## config.mk

```make
export PLATFORM = asap7
export DESIGN_NAME = cfg_desc_responder
export DESIGN_NICKNAME = d
export VERILOG_FILES = /design/src/rtl/cfg_desc_pkg.sv /design/src/rtl/cva6_fifo_v3.sv /design/src/rtl/cfg_desc_responder.sv
export SDC_FILE = /design/constraint.sdc
export NUM_CORES = 1
export LEC_CHECK = 0
export BUFFER_PORTS_ARGS = -buffer_cell BUFx3_ASAP7_75t_R
export CORE_MARGIN = 1
export CORE_UTILIZATION = 35
export CORNER = BC
export DETAILED_ROUTE_END_ITERATION = 7
export GPL_TIMING_DRIVEN = 0
export SYNTH_ARGS = -nofsm -noshare
export SYNTH_HDL_FRONTEND = slang
export SYNTH_SLANG_ARGS = --single-unit
export TNS_END_PERCENT = 100
```

## constraint.sdc

```tcl
# times in ps, capacitances in fF
create_clock -name clk_i -period 292 [get_ports clk_i]
set_clock_uncertainty 15 [all_clocks]
set_input_delay 29.2 -clock clk_i [delete_from_list [all_inputs] [get_ports clk_i]]
set_output_delay 29.2 -clock clk_i [all_outputs]
set_load 0.5 [all_outputs]
```

## src/rtl/cfg_desc_pkg.sv

```systemverilog
// Shared types, address map and decode for the configuration descriptor responder.
// The published configuration type and its default FPGA build are defined here too.
package cfg_desc_pkg;

  typedef struct packed {
    bit RVA, RVB, RVC, RVH, RVV, RVZCB, FpuEn, RVF, RVD, CvxifEn, RVS, RVU, DebugEn, ZiCondExtEn;
    int unsigned NrPMPEntries, NrLoadBufEntries, MaxOutstandingStores, NrCommitPorts;
    int unsigned BHTEntries, BTBEntries, RASDepth;
    int unsigned NrNonIdempotentRules, NrExecuteRegionRules, NrCachedRegionRules;
    logic [1023:0] NonIdempotentAddrBase, NonIdempotentLength;
    logic [1023:0] ExecuteRegionAddrBase, ExecuteRegionLength;
    logic [1023:0] CachedRegionAddrBase, CachedRegionLength;
  } cva6_cfg_t;

  // Execute rule 3 carries data beyond the rule count on purpose: it must never be visible.
  localparam cva6_cfg_t cva6_cfg = '{
    RVA: 1'b1, RVB: 1'b0, RVC: 1'b0, RVH: 1'b0, RVV: 1'b0, RVZCB: 1'b0, FpuEn: 1'b0,
    RVF: 1'b0, RVD: 1'b0, CvxifEn: 1'b0, RVS: 1'b1, RVU: 1'b1, DebugEn: 1'b1, ZiCondExtEn: 1'b0,
    NrPMPEntries: 0, NrLoadBufEntries: 2, MaxOutstandingStores: 7, NrCommitPorts: 1,
    BHTEntries: 128, BTBEntries: 32, RASDepth: 2,
    NrNonIdempotentRules: 2, NrExecuteRegionRules: 3, NrCachedRegionRules: 1,
    NonIdempotentAddrBase: {896'h0, 64'h2_0000_0000, 64'h0},
    NonIdempotentLength:   {896'h0, 64'h1_0000_0000, 64'h8000_0000},
    ExecuteRegionAddrBase: {768'h0, 64'hDEAD_0000, 64'h8000_0000, 64'h1_0000, 64'h0},
    ExecuteRegionLength:   {832'h0, 64'h4000_0000, 64'h1_0000, 64'h1000},
    CachedRegionAddrBase:  {960'h0, 64'h8000_0000},
    CachedRegionLength:    {960'h0, 64'h4000_0000}
  };

  localparam int unsigned IdMaxWidth = 8;

  localparam logic [7:0]  OffMagic      = 8'h00;
  localparam logic [7:0]  OffFeatures   = 8'h04;
  localparam logic [7:0]  OffSizing     = 8'h08;
  localparam logic [7:0]  OffPredictor  = 8'h0C;
  localparam logic [7:0]  OffRas        = 8'h10;
  localparam logic [7:0]  OffRuleCounts = 8'h14;
  localparam logic [31:0] ExecTableBase = 32'h100;
  localparam logic [31:0] DescSpaceEnd  = 32'h400;
  localparam logic [31:0] Magic         = 32'hC5A6_0001;

  localparam int unsigned FeatRVA = 0,  FeatRVB = 1,  FeatRVC = 2,   FeatRVH = 3;
  localparam int unsigned FeatRVV = 4,  FeatRVZCB = 5, FeatFpu = 6,  FeatRVF = 7;
  localparam int unsigned FeatRVD = 8,  FeatCvxif = 9, FeatRVS = 10, FeatRVU = 11;
  localparam int unsigned FeatDebug = 12, FeatZiCond = 13;

  typedef struct packed {
    logic [31:0]           rdata;
    logic                  err;
    logic [IdMaxWidth-1:0] id;
  } resp_t;

  function automatic logic [7:0] sat8(int unsigned v);
    return (v > 255) ? 8'hFF : v[7:0];
  endfunction

  function automatic logic [15:0] sat16(int unsigned v);
    return (v > 65535) ? 16'hFFFF : v[15:0];
  endfunction

  function automatic logic [31:0] features(cva6_cfg_t cfg);
    logic [31:0] f;
    f = '0;
    f[FeatRVA]   = cfg.RVA;     f[FeatRVB]   = cfg.RVB;   f[FeatRVC]    = cfg.RVC;
    f[FeatRVH]   = cfg.RVH;     f[FeatRVV]   = cfg.RVV;   f[FeatRVZCB]  = cfg.RVZCB;
    f[FeatFpu]   = cfg.FpuEn;   f[FeatRVF]   = cfg.RVF;   f[FeatRVD]    = cfg.RVD;
    f[FeatCvxif] = cfg.CvxifEn; f[FeatRVS]   = cfg.RVS;   f[FeatRVU]    = cfg.RVU;
    f[FeatDebug] = cfg.DebugEn; f[FeatZiCond] = cfg.ZiCondExtEn;
    return f;
  endfunction

  // Id is left zero; the caller attaches the request tag.
  function automatic resp_t decode(cva6_cfg_t cfg, logic [31:0] addr, logic we);
    resp_t         r;
    logic [1023:0] base, len;
    logic [63:0]   b, l;
    int unsigned   cnt;
    r = '0; base = '0; len = '0; cnt = 0;
    if (we || addr[1:0] != 2'b00 || addr >= DescSpaceEnd) begin
      r.err = 1'b1;
    end else if (addr < ExecTableBase) begin
      case (addr[7:0])
        OffMagic:      r.rdata = Magic;
        OffFeatures:   r.rdata = features(cfg);
        OffSizing:     r.rdata = {sat8(cfg.NrPMPEntries), sat8(cfg.NrLoadBufEntries),
                                  sat8(cfg.MaxOutstandingStores), sat8(cfg.NrCommitPorts)};
        OffPredictor:  r.rdata = {sat16(cfg.BHTEntries), sat16(cfg.BTBEntries)};
        OffRas:        r.rdata = cfg.RASDepth;
        OffRuleCounts: r.rdata = {8'h0, sat8(cfg.NrCachedRegionRules),
                                  sat8(cfg.NrExecuteRegionRules), sat8(cfg.NrNonIdempotentRules)};
        default:       r.err = 1'b1;
      endcase
    end else begin
      case (addr[9:8])
        2'd1:    begin base = cfg.ExecuteRegionAddrBase; len = cfg.ExecuteRegionLength;   cnt = cfg.NrExecuteRegionRules; end
        2'd2:    begin base = cfg.CachedRegionAddrBase;  len = cfg.CachedRegionLength;    cnt = cfg.NrCachedRegionRules;  end
        default: begin base = cfg.NonIdempotentAddrBase; len = cfg.NonIdempotentLength; cnt = cfg.NrNonIdempotentRules; end
      endcase
      b = 64'(base >> {addr[7:4], 6'b0});
      l = 64'(len >> {addr[7:4], 6'b0});
      if ({28'b0, addr[7:4]} < cnt) begin
        case (addr[3:2])
          2'd0:    r.rdata = b[31:0];
          2'd1:    r.rdata = b[63:32];
          2'd2:    r.rdata = l[31:0];
          default: r.rdata = l[63:32];
        endcase
      end
    end
    return r;
  endfunction

endpackage

```

## src/rtl/cva6_fifo_v3.sv

```systemverilog
// Small synchronous FIFO, registered head (no fall-through), asynchronous active-high reset.
module cva6_fifo_v3 #(
  parameter int unsigned DATA_WIDTH = 32,
  parameter int unsigned DEPTH      = 3
) (
  input  logic                  clk_i,
  input  logic                  rst_i,
  input  logic                  push_i,
  input  logic [DATA_WIDTH-1:0] data_i,
  input  logic                  pop_i,
  output logic [DATA_WIDTH-1:0] data_o,
  output logic                  empty_o
);
  localparam int unsigned PtrWidth = (DEPTH > 1) ? $clog2(DEPTH) : 1;
  localparam int unsigned CntWidth = $clog2(DEPTH + 1);

  logic [DEPTH-1:0][DATA_WIDTH-1:0] mem_q, mem_d;
  logic [PtrWidth-1:0] rd_ptr_q, rd_ptr_d, wr_ptr_q, wr_ptr_d;
  logic [CntWidth-1:0] cnt_q, cnt_d;
  logic do_push, do_pop;

  function automatic logic [PtrWidth-1:0] ptr_inc(logic [PtrWidth-1:0] p);
    return (p == PtrWidth'(DEPTH - 1)) ? '0 : p + PtrWidth'(1);
  endfunction

  assign do_pop  = pop_i && (cnt_q != '0);
  assign do_push = push_i && (cnt_q != CntWidth'(DEPTH));

  always_comb begin
    mem_d    = mem_q;
    rd_ptr_d = rd_ptr_q;
    wr_ptr_d = wr_ptr_q;
    if (do_push) begin
      mem_d[wr_ptr_q] = data_i;
      wr_ptr_d        = ptr_inc(wr_ptr_q);
    end
    if (do_pop) rd_ptr_d = ptr_inc(rd_ptr_q);
    cnt_d = cnt_q + CntWidth'(do_push) - CntWidth'(do_pop);
  end

  always_ff @(posedge clk_i or posedge rst_i) begin
    if (rst_i) begin
      mem_q    <= '0;
      rd_ptr_q <= '0;
      wr_ptr_q <= '0;
      cnt_q    <= '0;
    end else begin
      mem_q    <= mem_d;
      rd_ptr_q <= rd_ptr_d;
      wr_ptr_q <= wr_ptr_d;
      cnt_q    <= cnt_d;
    end
  end

  assign data_o  = mem_q[rd_ptr_q];
  assign empty_o = (cnt_q == '0);
endmodule

```

## src/rtl/cfg_desc_responder.sv

```systemverilog
// Read-only descriptor space publishing the build configuration: one registered
// decode stage feeding an in-order response FIFO, with credit-based request grant.
module cfg_desc_responder
  import cfg_desc_pkg::*;
#(
  parameter cva6_cfg_t   CVA6Cfg   = cva6_cfg,
  parameter int unsigned AddrWidth = 10,
  parameter int unsigned IdWidth   = 4,
  parameter int unsigned RespDepth = 3
) (
  input  logic                 clk_i,
  input  logic                 rst_i,
  input  logic                 req_i,
  output logic                 gnt_o,
  input  logic [AddrWidth-1:0] addr_i,
  input  logic                 we_i,
  input  logic [31:0]          wdata_i,
  input  logic [IdWidth-1:0]   id_i,
  output logic                 rvalid_o,
  input  logic                 rready_i,
  output logic [31:0]          rdata_o,
  output logic                 err_o,
  output logic [IdWidth-1:0]   id_o
);
  localparam int unsigned CntWidth = 4;

  logic [CntWidth-1:0]  outstanding_q, outstanding_d;
  logic                 s1_valid_q, s1_valid_d;
  logic [AddrWidth-1:0] s1_addr_q, s1_addr_d;
  logic                 s1_we_q, s1_we_d;
  logic [IdWidth-1:0]   s1_id_q, s1_id_d;
  logic                 accept, pop, fifo_empty;
  resp_t                push_data, head;

  // Credit covers S1 plus FIFO, so a push can never find the FIFO full.
  assign gnt_o  = !rst_i && (outstanding_q < CntWidth'(RespDepth));
  assign accept = req_i && gnt_o;
  assign pop    = rvalid_o && rready_i;

  always_comb begin
    s1_valid_d    = accept;
    s1_addr_d     = accept ? addr_i : s1_addr_q;
    s1_we_d       = accept ? we_i   : s1_we_q;
    s1_id_d       = accept ? id_i   : s1_id_q;
    outstanding_d = outstanding_q;
    if (accept && !pop)      outstanding_d = outstanding_q + CntWidth'(1);
    else if (!accept && pop) outstanding_d = outstanding_q - CntWidth'(1);
  end

  always_ff @(posedge clk_i or posedge rst_i) begin
    if (rst_i) begin
      outstanding_q <= '0;
      s1_valid_q    <= 1'b0;
      s1_addr_q     <= '0;
      s1_we_q       <= 1'b0;
      s1_id_q       <= '0;
    end else begin
      outstanding_q <= outstanding_d;
      s1_valid_q    <= s1_valid_d;
      s1_addr_q     <= s1_addr_d;
      s1_we_q       <= s1_we_d;
      s1_id_q       <= s1_id_d;
    end
  end

  always_comb begin
    push_data    = decode(CVA6Cfg, 32'(s1_addr_q), s1_we_q);
    push_data.id = IdMaxWidth'(s1_id_q);
  end

  cva6_fifo_v3 #(
    .DATA_WIDTH ($bits(resp_t)),
    .DEPTH      (RespDepth)
  ) i_resp_fifo (
    .clk_i   (clk_i),
    .rst_i   (rst_i),
    .push_i  (s1_valid_q),
    .data_i  (push_data),
    .pop_i   (pop),
    .data_o  (head),
    .empty_o (fifo_empty)
  );

  // Idle outputs read zero rather than exposing a stale FIFO slot.
  assign rvalid_o = !fifo_empty;
  assign rdata_o  = rvalid_o ? head.rdata : '0;
  assign err_o    = rvalid_o & head.err;
  assign id_o     = rvalid_o ? head.id[IdWidth-1:0] : '0;

  logic unused_bits;
  assign unused_bits = ^{wdata_i, head.id};
endmodule

```

==> flow_metrics.tcl, run 1 <==
set metrics [dict create \
    status "complete, no violations" \
    syn_avg_cell_area_sq_um 0.141 \
    syn_area_sq_um 65.3 \
    async_reset_ff_share_pct 100 \
    path_max_fanout 10 \
    numCtsBuffers 9 \
    port_buffers 41 \
    cts_buffer_depth 2 \
    cp.arrival_ps 236 \
    htree_levels 3 \
    ctsRootBufferMaster "BUFx4" \
    nets 699 \
    rows 50 \
    first_iter_violations 109 \
    wl_m4_um 108 \
    slowest_stage "DFFASRHQNx1" \
    netlist_instances 464 \
    finalHoldViolCount 0 \
    synth_top_flop_cell "DFFASRHQNx1" \
    routabilityCongestion 0.552 \
    crit_required_ps 248 \
    min_path_type "in -> reg" \
    hpwl_um 1000 \
    pre_cts_ws_ps 30.3 \
    route.detailed.drc 0 \
    gr-total-overflow 0 \
    grt_pass1_vias 4334 \
    intPower_w 0.000535 \
    ioPinCount 90 \
    rsz0062_at_grt "no" \
    seqPwrFrac_pct 37.3 \
    worst_slew_pin_slew_ps 61.8 \
    fin_ws_ps 11.5 \
    postCtsSetupBuffers 0 \
    syn_to_final_growth_pct 24.3 \
    max_cap_viol_count 0 \
    peakVddDrop_mv 3.26 \
    core-area_sq_um 184 \
    synthDistinctLibCells 34 \
    p_per_area_mw_per_mm2 9940 \
    critical_path.cell_chain "INVx1, NAND2x2, BUFx2, NOR2x1, OA21x2, BUFx2, BUFx3" \
    wl_per_cell_um 1.84 \
    slew_viol_final 0 \
    num_antenna_cells 0 \
    layout-drive-gt1-share_pct 41.9 \
    vias 4717 \
    grt_max_degree 42 \
    drtPass1Iterations 4 \
    fp.dieH_um 15.7 \
    swShare_pct 33.8 \
    clkSinkCount 80 \
    viasPerCell 6.27 \
    combPwrFrac_pct 25.4 \
    setup_viol 0 \
    power_leakage_nw 44.1 \
    p_sw_w 0.000273 \
    synth_seq_cells 80 \
    wl_m3_um 689 \
    criticalPathCategory "reg -> out" \
    fin_crit_sh_pct 96.1 \
    start_kind "register" \
    finalCoreUtilization_pct 44.2 \
    wl_m2_um 545 \
    die_x_um 15.7 \
    die-area_sq_um 245 \
    crit_path_frequent_cell "BUFx2" \
    grt_usage_pct 7.08 \
    clock.fmax_ghz 3.56 \
    initial_core_util_pct 35.6 \
    ant_nets 0 \
    yosys_warnings 1 \
    crit_path_end_kind "output port" \
    cts_tree "built" \
    synth_seq_area_share_pct 46.4 \
    wl_um 1390 \
    power.share.clock_pct 37.3 \
    final.min_clock_period_ps 281 \
    insertion_delay_ps 48 \
    slew-limit-headroom_pct 80.7 \
    critPathMaxStageDelay_ps 44 \
    clk_pin_slew_ps 19 \
    grt_first_pass_wirelength_um 2200 \
    fin_setup_tns_ps 0 \
]
-- metrics by stage --
| stage | total power, W | cell area (sq um) | hold WS [ps] | cells |
|---|---|---|---|---|
| after floorplan | 0.000468 | 69.4 | 19.1 | 557 |
| final | 0.000808 | 81.2 | 1.71 | 752 |
| after detailed placement | 0.000502 | 76.6 | 23.4 | 700 |
| after global routing | 0.000835 | 81.2 | 0.0119 | 752 |
| after CTS | 0.000810 | 80.9 | 0.366 | 748 |
| after global placement | 0.000498 | 75.9 | 23.2 | 698 |
-- final timing paths --
path / from / to / slack [ps] / cells past startpoint
setup / recovery: i_resp_fifo.rd_ptr_q[0] / rdata_o[9] / 11 / 7
hold / removal: addr_i[0] / s1_addr_q[0] / 2 / 4
setup reg to reg: outstanding_q[2] / outstanding_q[3] / 27 / 8
hold reg to reg: i_resp_fifo.mem_q[103] / i_resp_fifo.mem_q[103] / 23 / 1
max in group asynchronous: rst_i / i_resp_fifo.mem_q[60] / 205 / 6
min in group asynchronous: rst_i / outstanding_q[1] / 5 / 5
-- placed cells by master, fill, tap and decap left out, drive strengths merged, types with 3 or more instances in the layout --
master	instances
NOR2	33
AOI22	3
AOI21	13
OR4	4
AO21	21
AND5	5
OR3	5
TIEHI	80
DFFASRHQN	80
AND3	15
OAI21	5
OR2	11
AND2	20
INV	39
BUF	143
OA21	64
TIELO	15
NAND2	58
AND4	7
OA211	22
-- power by group through the flow --
stage	combinational [W]	sequential, W	clock, W
floorplan	0.000160	0.000308	0
global placement	0.000188	0.000310	0
detailed placement	0.000193	0.000309	0
CTS	0.000204	0.000301	0.000304
global route	0.000217	0.000302	0.000316
finish	0.000205	0.000301	0.000301
-- critical path, delay by kind of cell, from the launching register on --
family / cells / cell delay [ps]
and+or+nand+nor: 2 / 40
DFF: 1 / 44
AOI/OAI and AO/OA: 1 / 20
buffers and inverters: 4 / 81
-- area by class of cell --
| type | instances | area (sq um) |
|---|---|---|
| plain buffers | 49 | 3.99 |
| clock buffers | 15 | 1.88 |
| clock inverters | 1 | 0.0729 |
| fillers | 938 | 102 |
| inverters | 38 | 1.69 |
| multi-input cells | 295 | 29.3 |
| flip-flops and latches | 80 | 30.3 |
| well taps | 100 | 2.92 |
| tie cells | 95 | 4.16 |
| repair buffers | 79 | 6.85 |
-- synthesized netlist by cell type (2+ instances only) --
| library cell | instances | area share (%) |
|---|---|---|
| OR2x2 | 11 | 1.5 |
| NAND2x1 | 58 | 7.8 |
| OA22x2 | 2 | 0.45 |
| AND4x1 | 6 | 0.94 |
| XNOR2x2 | 2 | 0.49 |
| AND2x2 | 20 | 2.7 |
| NOR2x1 | 32 | 4.3 |
| OA21x2 | 64 | 10 |
| OAI21x1 | 5 | 0.89 |
| INVx1 | 37 | 2.5 |
| AND5x1 | 4 | 0.71 |
| OR4x1 | 4 | 0.62 |
| AND3x1 | 15 | 2.0 |
| AOI22x1 | 3 | 0.67 |
| BUFx2 | 36 | 4.0 |
| BUFx6f | 3 | 0.67 |
| AO21x1 | 21 | 2.8 |
| AOI21x1 | 13 | 2.3 |
| OA211x2 | 22 | 3.9 |
| DFFASRHQNx1 | 80 | 46 |
| OR3x1 | 5 | 0.67 |
| BUFx4f | 2 | 0.36 |
| BUFx3 | 8 | 1.1 |
-- kinds of logic after synthesis --
family                     after synthesis  synth area share, %
other                                    2                0.134
DFF                                     80                 46.4
AOI/OAI and AO/OA                      132                 21.5
adders and majority gates                1                0.312
buffers and inverters                   87                 8.68
xor gates and xnor gates                 3                0.736
and+or+nand+nor                        159                 22.2
-- per-layer routing --
layer / up-vias / global-route usage [%] / share of wire (%)
M3: 244 / 14.6 / 50
M6: 0 / 0 / 0
M7: - / 0 / 0
M1: 1796 / - / -
M5: 0 / 2.24 / 3.0
M4: 38 / 1.51 / 7.8
M2: 2639 / 16.1 / 39
-- state kept, by name, summed over array words and instances (netlist names) --
| name | cells |
|---|---|
| i_resp_fifo.cnt_q | 2 |
| outstanding_q | 4 |
| i_resp_fifo.rd_ptr_q | 2 |
| s1_valid_q | 1 |
| s1_addr_q | 10 |
| s1_we_q | 1 |
| s1_id_q | 4 |
| i_resp_fifo.wr_ptr_q | 2 |
| i_resp_fifo.mem_q | 54 |
-- repair_timing --
item / in CTS / in global routing
hold buffers: 32 / 4
gates resized for setup: 1 / 0
endpoints found under the setup margin: 1 / 0
endpoints found under the hold margin: 59 / 4
(Power assumes the default switching activity.)
==> run 2, diff against run 1 <==
Settings changed: CTS_BUF_LIST set to BUFx4_ASAP7_75t_R BUFx8_ASAP7_75t_R BUFx16f_ASAP7_75t_R.
==> run 2 against run 1 <==
Cell area is essentially flat; die area is the same; via count grew 0.15%; power shrank 4.5%; sequential share of layout area is essentially flat; register-to-register slack is essentially flat; utilization is essentially flat; count of clock-buffer cells in the layout shrank 2; hold slack gained 0.26 ps; critical path type unchanged; largest cell class unchanged.
==> flow_metrics.tcl, run 2 (same netlist as run 1, synthesis figures left out) <==
set metrics [dict create \
    layout-drive-gt1-share_pct 42.1 \
    cts_buffer_depth 2 \
    setup_viol 0 \
    critPathMaxStageDelay_ps 44 \
    start_kind "register" \
    worst_slew_pin_slew_ps 65.9 \
    postCtsSetupBuffers 0 \
    multi_input_area_sq_um 29.3 \
    hold_end "s1_addr_q[0]" \
    core-area_sq_um 184 \
    mostFrequentLayoutCells "DFFASRHQNx1 (80), TIEHIx1 (80), BUFx2 (75), OA21x2 (64), NAND2x1 (57)" \
    port_buffers 41 \
    max_cap_viol_count 0 \
    cp.arrival_ps 236 \
    wl_per_cell_um 1.84 \
    fin_crit_sh_pct 96.1 \
    wl_um 1390 \
    routabilityCongestion 0.552 \
    criticalPathCategory "reg -> out" \
    p_per_area_mw_per_mm2 9510 \
    slew_viol_final 0 \
    min_path_type "in -> reg" \
    ioPinCount 90 \
    r2r-start "outstanding_q[2]" \
    first_iter_violations 105 \
    route.detailed.drc 0 \
    reg2reg_slack_ps 27 \
    num_antenna_cells 0 \
    final.min_clock_period_ps 280 \
    grt_max_degree 42 \
    fill_cells 947 \
    worstHoldStart "addr_i[0]" \
    status "complete, no violations" \
    clock.fmax_ghz 3.57 \
    htree_levels 3 \
    fp.dieH_um 15.7 \
    drtPass1Iterations 4 \
    fin_setup_tns_ps 0 \
    grt_pass1_vias 4342 \
    slew-limit-headroom_pct 79.4 \
    numCtsBuffers 9 \
    regArea_sq_um 30.3 \
    reg2reg_depth 8 \
    clkSinkCount 80 \
    holdWs_ps 1.98 \
    peakVddDrop_mv 3.24 \
    power_leakage_nw 43.9 \
    viasPerCell 6.26 \
    syn_to_final_growth_pct 24.2 \
    largest_register_ffs 54 \
    finalHoldViolCount 0 \
    critical_path.cell_chain "INVx1, NAND2x2, BUFx2, NOR2x1, OA21x2, BUFx2, BUFx3" \
    hpwl_um 1000 \
    reg_top3 "i_resp_fifo.mem_q: 54 flops, s1_addr_q: 10 flops" \
    cts_tree "built" \
    vias 4724 \
    r2r-end "outstanding_q[3]" \
    fin_ws_ps 11.5 \
    rows 50 \
    crit_required_ps 248 \
    grt_usage_pct 7.09 \
    ctsRootBufferMaster "BUFx4" \
    die_x_um 15.7 \
    whs_path_depth 4 \
    crit_path_frequent_cell "BUFx2" \
    insertion_delay_ps 48 \
    crit_path_end_kind "output port" \
    rsz0062_at_grt "no" \
    regMostFlops "i_resp_fifo.mem_q" \
    pre_cts_ws_ps 30.3 \
    die-area_sq_um 245 \
    ant_nets 0 \
    clk_pin_slew_ps 18 \
    nets 702 \
    grt_first_pass_wirelength_um 2200 \
    initial_core_util_pct 35.6 \
    path_max_fanout 10 \
    slowest_stage "DFFASRHQNx1" \
    gr-total-overflow 0 \
]
[run 2: cell count changes in the layout (fill, tap and decap cells not counted)]
cell / previous run / this run
BUFx12: 2 / 0
BUFx4: 9 / 11
INVx2: 2 / 4
BUFx2: 74 / 75
[run 2: cell type report]
| type | count | share of cell area, % |
|---|---|---|
| Buffer | 49 | 4.92 |
| Clock buffer | 13 | 1.81 |
| Clock inverter | 3 | 0.234 |
| Inverter | 38 | 2.08 |
| Multi-Input combinational cell | 295 | 36.1 |
| Sequential cell | 80 | 37.4 |
| Tap cell | 100 | 3.59 |
| Tie cell | 95 | 5.12 |
| Timing Repair Buffer | 82 | 8.72 |
[run 2: power by group]
group	leakage [nW]	internal [W]	switching, W
clock network	1.26	0.000124	0.000140
logic	34.1	0.0000912	0.000115
registers	8.50	0.000284	0.0000178
[run 2: layer usage]
layer | vias up | wire length [um] | global-route usage, %
M7 | - | 0 | 0
M6 | 0 | 0 | 0
M5 | 0 | 39 | 2.34
M4 | 40 | 107 | 1.51
M3 | 235 | 698 | 14.6
M2 | 2647 | 544 | 16.1
M1 | 1802 | - | -
[run 2: worst max path at each step]
stage / start / to / slack [ps] / cells past startpoint
3_3_place_gp: outstanding_q[2] / outstanding_q[3] / 35 / 8
3_5_place_dp: outstanding_q[2] / outstanding_q[3] / 30 / 8
4_1_cts: i_resp_fifo.rd_ptr_q[0] / rdata_o[9] / 11 / 7
5_1_grt: i_resp_fifo.rd_ptr_q[0] / rdata_o[9] / 2 / 7
6_report: i_resp_fifo.rd_ptr_q[0] / rdata_o[9] / 12 / 7
2_1_floorplan: outstanding_q[2] / outstanding_q[3] / 42 / 8
[run 2: metrics by stage]
step                      util, %  instance area (sq um)  cells  total power [W]
after floorplan                 -                   69.4    557         0.000468
after global placement       41.3                   75.9    698         0.000498
after detailed placement     41.7                   76.6    700         0.000502
after CTS                    43.9                   80.6    748         0.000774
after global routing         44.2                   81.1    755         0.000800
final                        44.2                   81.1    755         0.000772
[run 2: timing repair]
action / CTS / global route
endpoints found under the hold margin: 59 / 7
gates resized for setup: 1 / 0
hold buffers: 32 / 7
setup endpoints to repair: 1 / 0
[run 2: critical path, delay by kind of cell (launching register included)]
| family | cells | cell delay, ps |
|---|---|---|
| AOI/OAI and AO/OA | 1 | 20 |
| DFF | 1 | 44 |
| buffers and inverters | 4 | 81 |
| and+or+nand+nor | 2 | 39 |
==> run 3, diff against run 2 <==
Settings changed: ABC_AREA set to 1.
==> run 3 against run 2 <==
Non-clock buffer count shrank 15; sequential power up 140%; cell area is 2.5% higher; area after synthesis rose by 4.0%; power grew to 2.6 times the previous value; combinational power rose to 4.9 times the previous value; count of clock-buffer cells in the layout is 1 higher; sequential share of layout area down 0.92 points; via count shrank 1.9%; final cell count rose by 5.2%; largest power group is now combinational logic.
==> flow_metrics.tcl, run 3 <==
set metrics [dict create \
    syn_avg_cell_area_sq_um 0.135 \
    intPower_w 0.00120 \
    p_per_area_mw_per_mm2 23900 \
    drtPass1Iterations 4 \
    die-area_sq_um 254 \
    ctsRootBufferMaster "BUFx4" \
    initial_core_util_pct 35.6 \
    ant_nets 0 \
    synth_common_cells "INVx1 (87), DFFASRHQNx1 (80), AO21x1 (51)" \
    max_cap_viol_count 0 \
    yosysTopAreaCell "DFFASRHQNx1" \
    cp.arrival_ps 237 \
    peakVddDrop_mv 5.01 \
    grt_first_pass_wirelength_um 2150 \
    seqPwrFrac_pct 35.6 \
    synth_seq_cells 80 \
    route.detailed.drc 0 \
    crit_required_ps 248 \
    final.min_clock_period_ps 281 \
    yosysMostFrequentCell "INVx1" \
    vias 4633 \
    nets 739 \
    rsz0062_at_grt "no" \
    wl_per_cell_um 1.69 \
    layout_commonest_cell "INVx1" \
    num_antenna_cells 0 \
    port_buffers 42 \
    criticalPathCategory "reg -> out" \
    cts_buffer_depth 2 \
    slew-limit-headroom_pct 38.1 \
    gr-total-overflow 0 \
    fin_setup_tns_ps 0 \
    yosys_warnings 1 \
    status "complete, no violations" \
    synth_seq_area_share_pct 44.6 \
    grt_pass1_vias 4429 \
    fin_crit_sh_pct 96.2 \
    rows 51 \
    finalCoreUtilization_pct 43.5 \
    finalHoldViolCount 0 \
    combPwrFrac_pct 50.3 \
    worst_slew_pin_slew_ps 198 \
    fp.dieH_um 15.9 \
    netlist_instances 504 \
    clkSinkCount 80 \
    first_iter_violations 39 \
    die_x_um 15.9 \
    p_sw_w 0.000795 \
    clock.fmax_ghz 3.56 \
    power_w 0.00199 \
    min_path_type "in -> reg" \
    layout-drive-gt1-share_pct 29.8 \
    ioPinCount 90 \
    wl_um 1340 \
    yosys-top-cells-area "DFFASRHQNx1 (45%), AO21x1 (6.6%), NOR2x1 (5.9%), INVx1 (5.6%), AOI21x1 (4.5%)" \
    reg_top3 "i_resp_fifo.mem_q: 54 flops, s1_addr_q: 10 flops" \
    syn_to_final_growth_pct 22.4 \
    mostFrequentLayoutCells "INVx1 (87), DFFASRHQNx1 (80), TIEHIx1 (80), BUFx2 (63), AO21x1 (51)" \
    synthDistinctLibCells 37 \
    start_kind "register" \
    path_max_fanout 10 \
    hpwl_um 976 \
    swShare_pct 39.9 \
    netlist.area_leader.share_pct 44.6 \
    slew_viol_final 0 \
    htree_levels 3 \
    largest_register_ffs 54 \
    cts_tree "built" \
    core-area_sq_um 191 \
    crit_path_end_kind "output port" \
    grt_max_degree 82 \
    postCtsSetupBuffers 0 \
    routabilityCongestion 0.557 \
    setup_viol 0 \
    regMostFlops "i_resp_fifo.mem_q" \
    numCtsBuffers 9 \
    syn_area_sq_um 68.0 \
    synth_top_flop_cell "DFFASRHQNx1" \
    async_reset_ff_share_pct 100 \
    viasPerCell 5.84 \
    grt_usage_pct 6.73 \
    insertion_delay_ps 48 \
    power_leakage_nw 41.7 \
    clk_pin_slew_ps 17 \
    power.share.clock_pct 14.1 \
]
run 3: cell types whose count changed in the layout (fill, tap and decap cells not counted), sizes merged, moves of 10 or more:
cell / previous run / this run
OA21: 64 / 5
INV: 41 / 98
AO21: 21 / 55
OA211: 22 / 0
AO22: 0 / 20
NAND2: 58 / 40
NOR2: 33 / 50
AND2: 20 / 35
BUF: 144 / 130
AOI21: 13 / 26
OAI21: 5 / 18
OR2: 11 / 1
run 3: cell type report:
cell class | count | area [sq um]
inverter | 96 | 4.37
fill | 996 | 108
timing repair buffer | 79 | 6.37
sequential | 80 | 30.3
clock buffer | 14 | 1.65
multi-input combinational | 289 | 29.9
clock inverter | 2 | 0.146
buffer | 37 | 3.32
tie | 95 | 4.16
tap | 102 | 2.97
run 3: worst max-delay path: stages (launching register included):
cell and delay (ps):
DFFASRHQNx1 49, INVx1 14, NOR2x1 26, BUFx2 34
AO21x1 19, AND2x2 17, BUFx2 14, BUFx3 11
run 3: path summary, 6_finish.rpt:
kind	slack, ps	from	end	cells after the start
max in group asynchronous	220	rst_i	i_resp_fifo.mem_q[108]	2
worst min register to register	24	i_resp_fifo.mem_q[117]	i_resp_fifo.mem_q[117]	1
worst min-delay path	2	rready_i	i_resp_fifo.cnt_q[1]	4
min in group asynchronous	2	rst_i	s1_addr_q[9]	2
worst max-delay path	11	i_resp_fifo.rd_ptr_q[1]	rdata_o[24]	7
worst max register to register	75	outstanding_q[2]	outstanding_q[3]	8
run 3: power groups by stage:
stage	clock network, W	logic (W)	registers (W)
final	0.000281	0.00100	0.000709
after global routing	0.000294	0.00106	0.000718
after CTS	0.000285	0.00101	0.000709
after detailed placement	0	0.000981	0.000720
after global placement	0	0.000972	0.000716
after floorplan	0	0.000817	0.000707
run 3: repair_timing:
| action | 4_1_cts | 5_1_grt |
|---|---|---|
| hold endpoints to repair | 16 | 0 |
| gates resized for setup | 0 | 1 |
| endpoints found under the setup margin | 0 | 2 |
| hold buffers | 37 | 0 |
run 3: cell families (layout without fill, tap and decap cells):
kind of cell / Yosys count / in the layout / share of synthesized area [%]
other: 2 / 95 / 0.129
and+or+nand+nor: 150 / 150 / 21.1
DFF: 80 / 80 / 44.6
adders and majority gates: 1 / 1 / 0.300
xor gates and xnor gates: 6 / 6 / 1.44
buffers and inverters: 133 / 228 / 11.3
AOI/OAI and AO/OA: 132 / 132 / 21.1
run 3: routing by layer:
layer	track usage [%]	share of wire (%)	wire, um
M6	0	0	0
M7	0	0	0
M3	13.7	49	658
M4	2.51	6.3	84
M2	15.2	42	564
M5	1.47	2.3	31
run 3: through the flow:
step	std cells	hold WS, ps	cell area (sq um)	worst slack, ps
after floorplan	597	17.1	72.0	44.7
after global placement	741	24.3	78.7	7.21
after detailed placement	741	24.4	78.7	5.71
after CTS	794	0.0347	83.2	6.85
after global routing	794	0.726	83.2	0.125
final	794	1.72	83.2	11.1
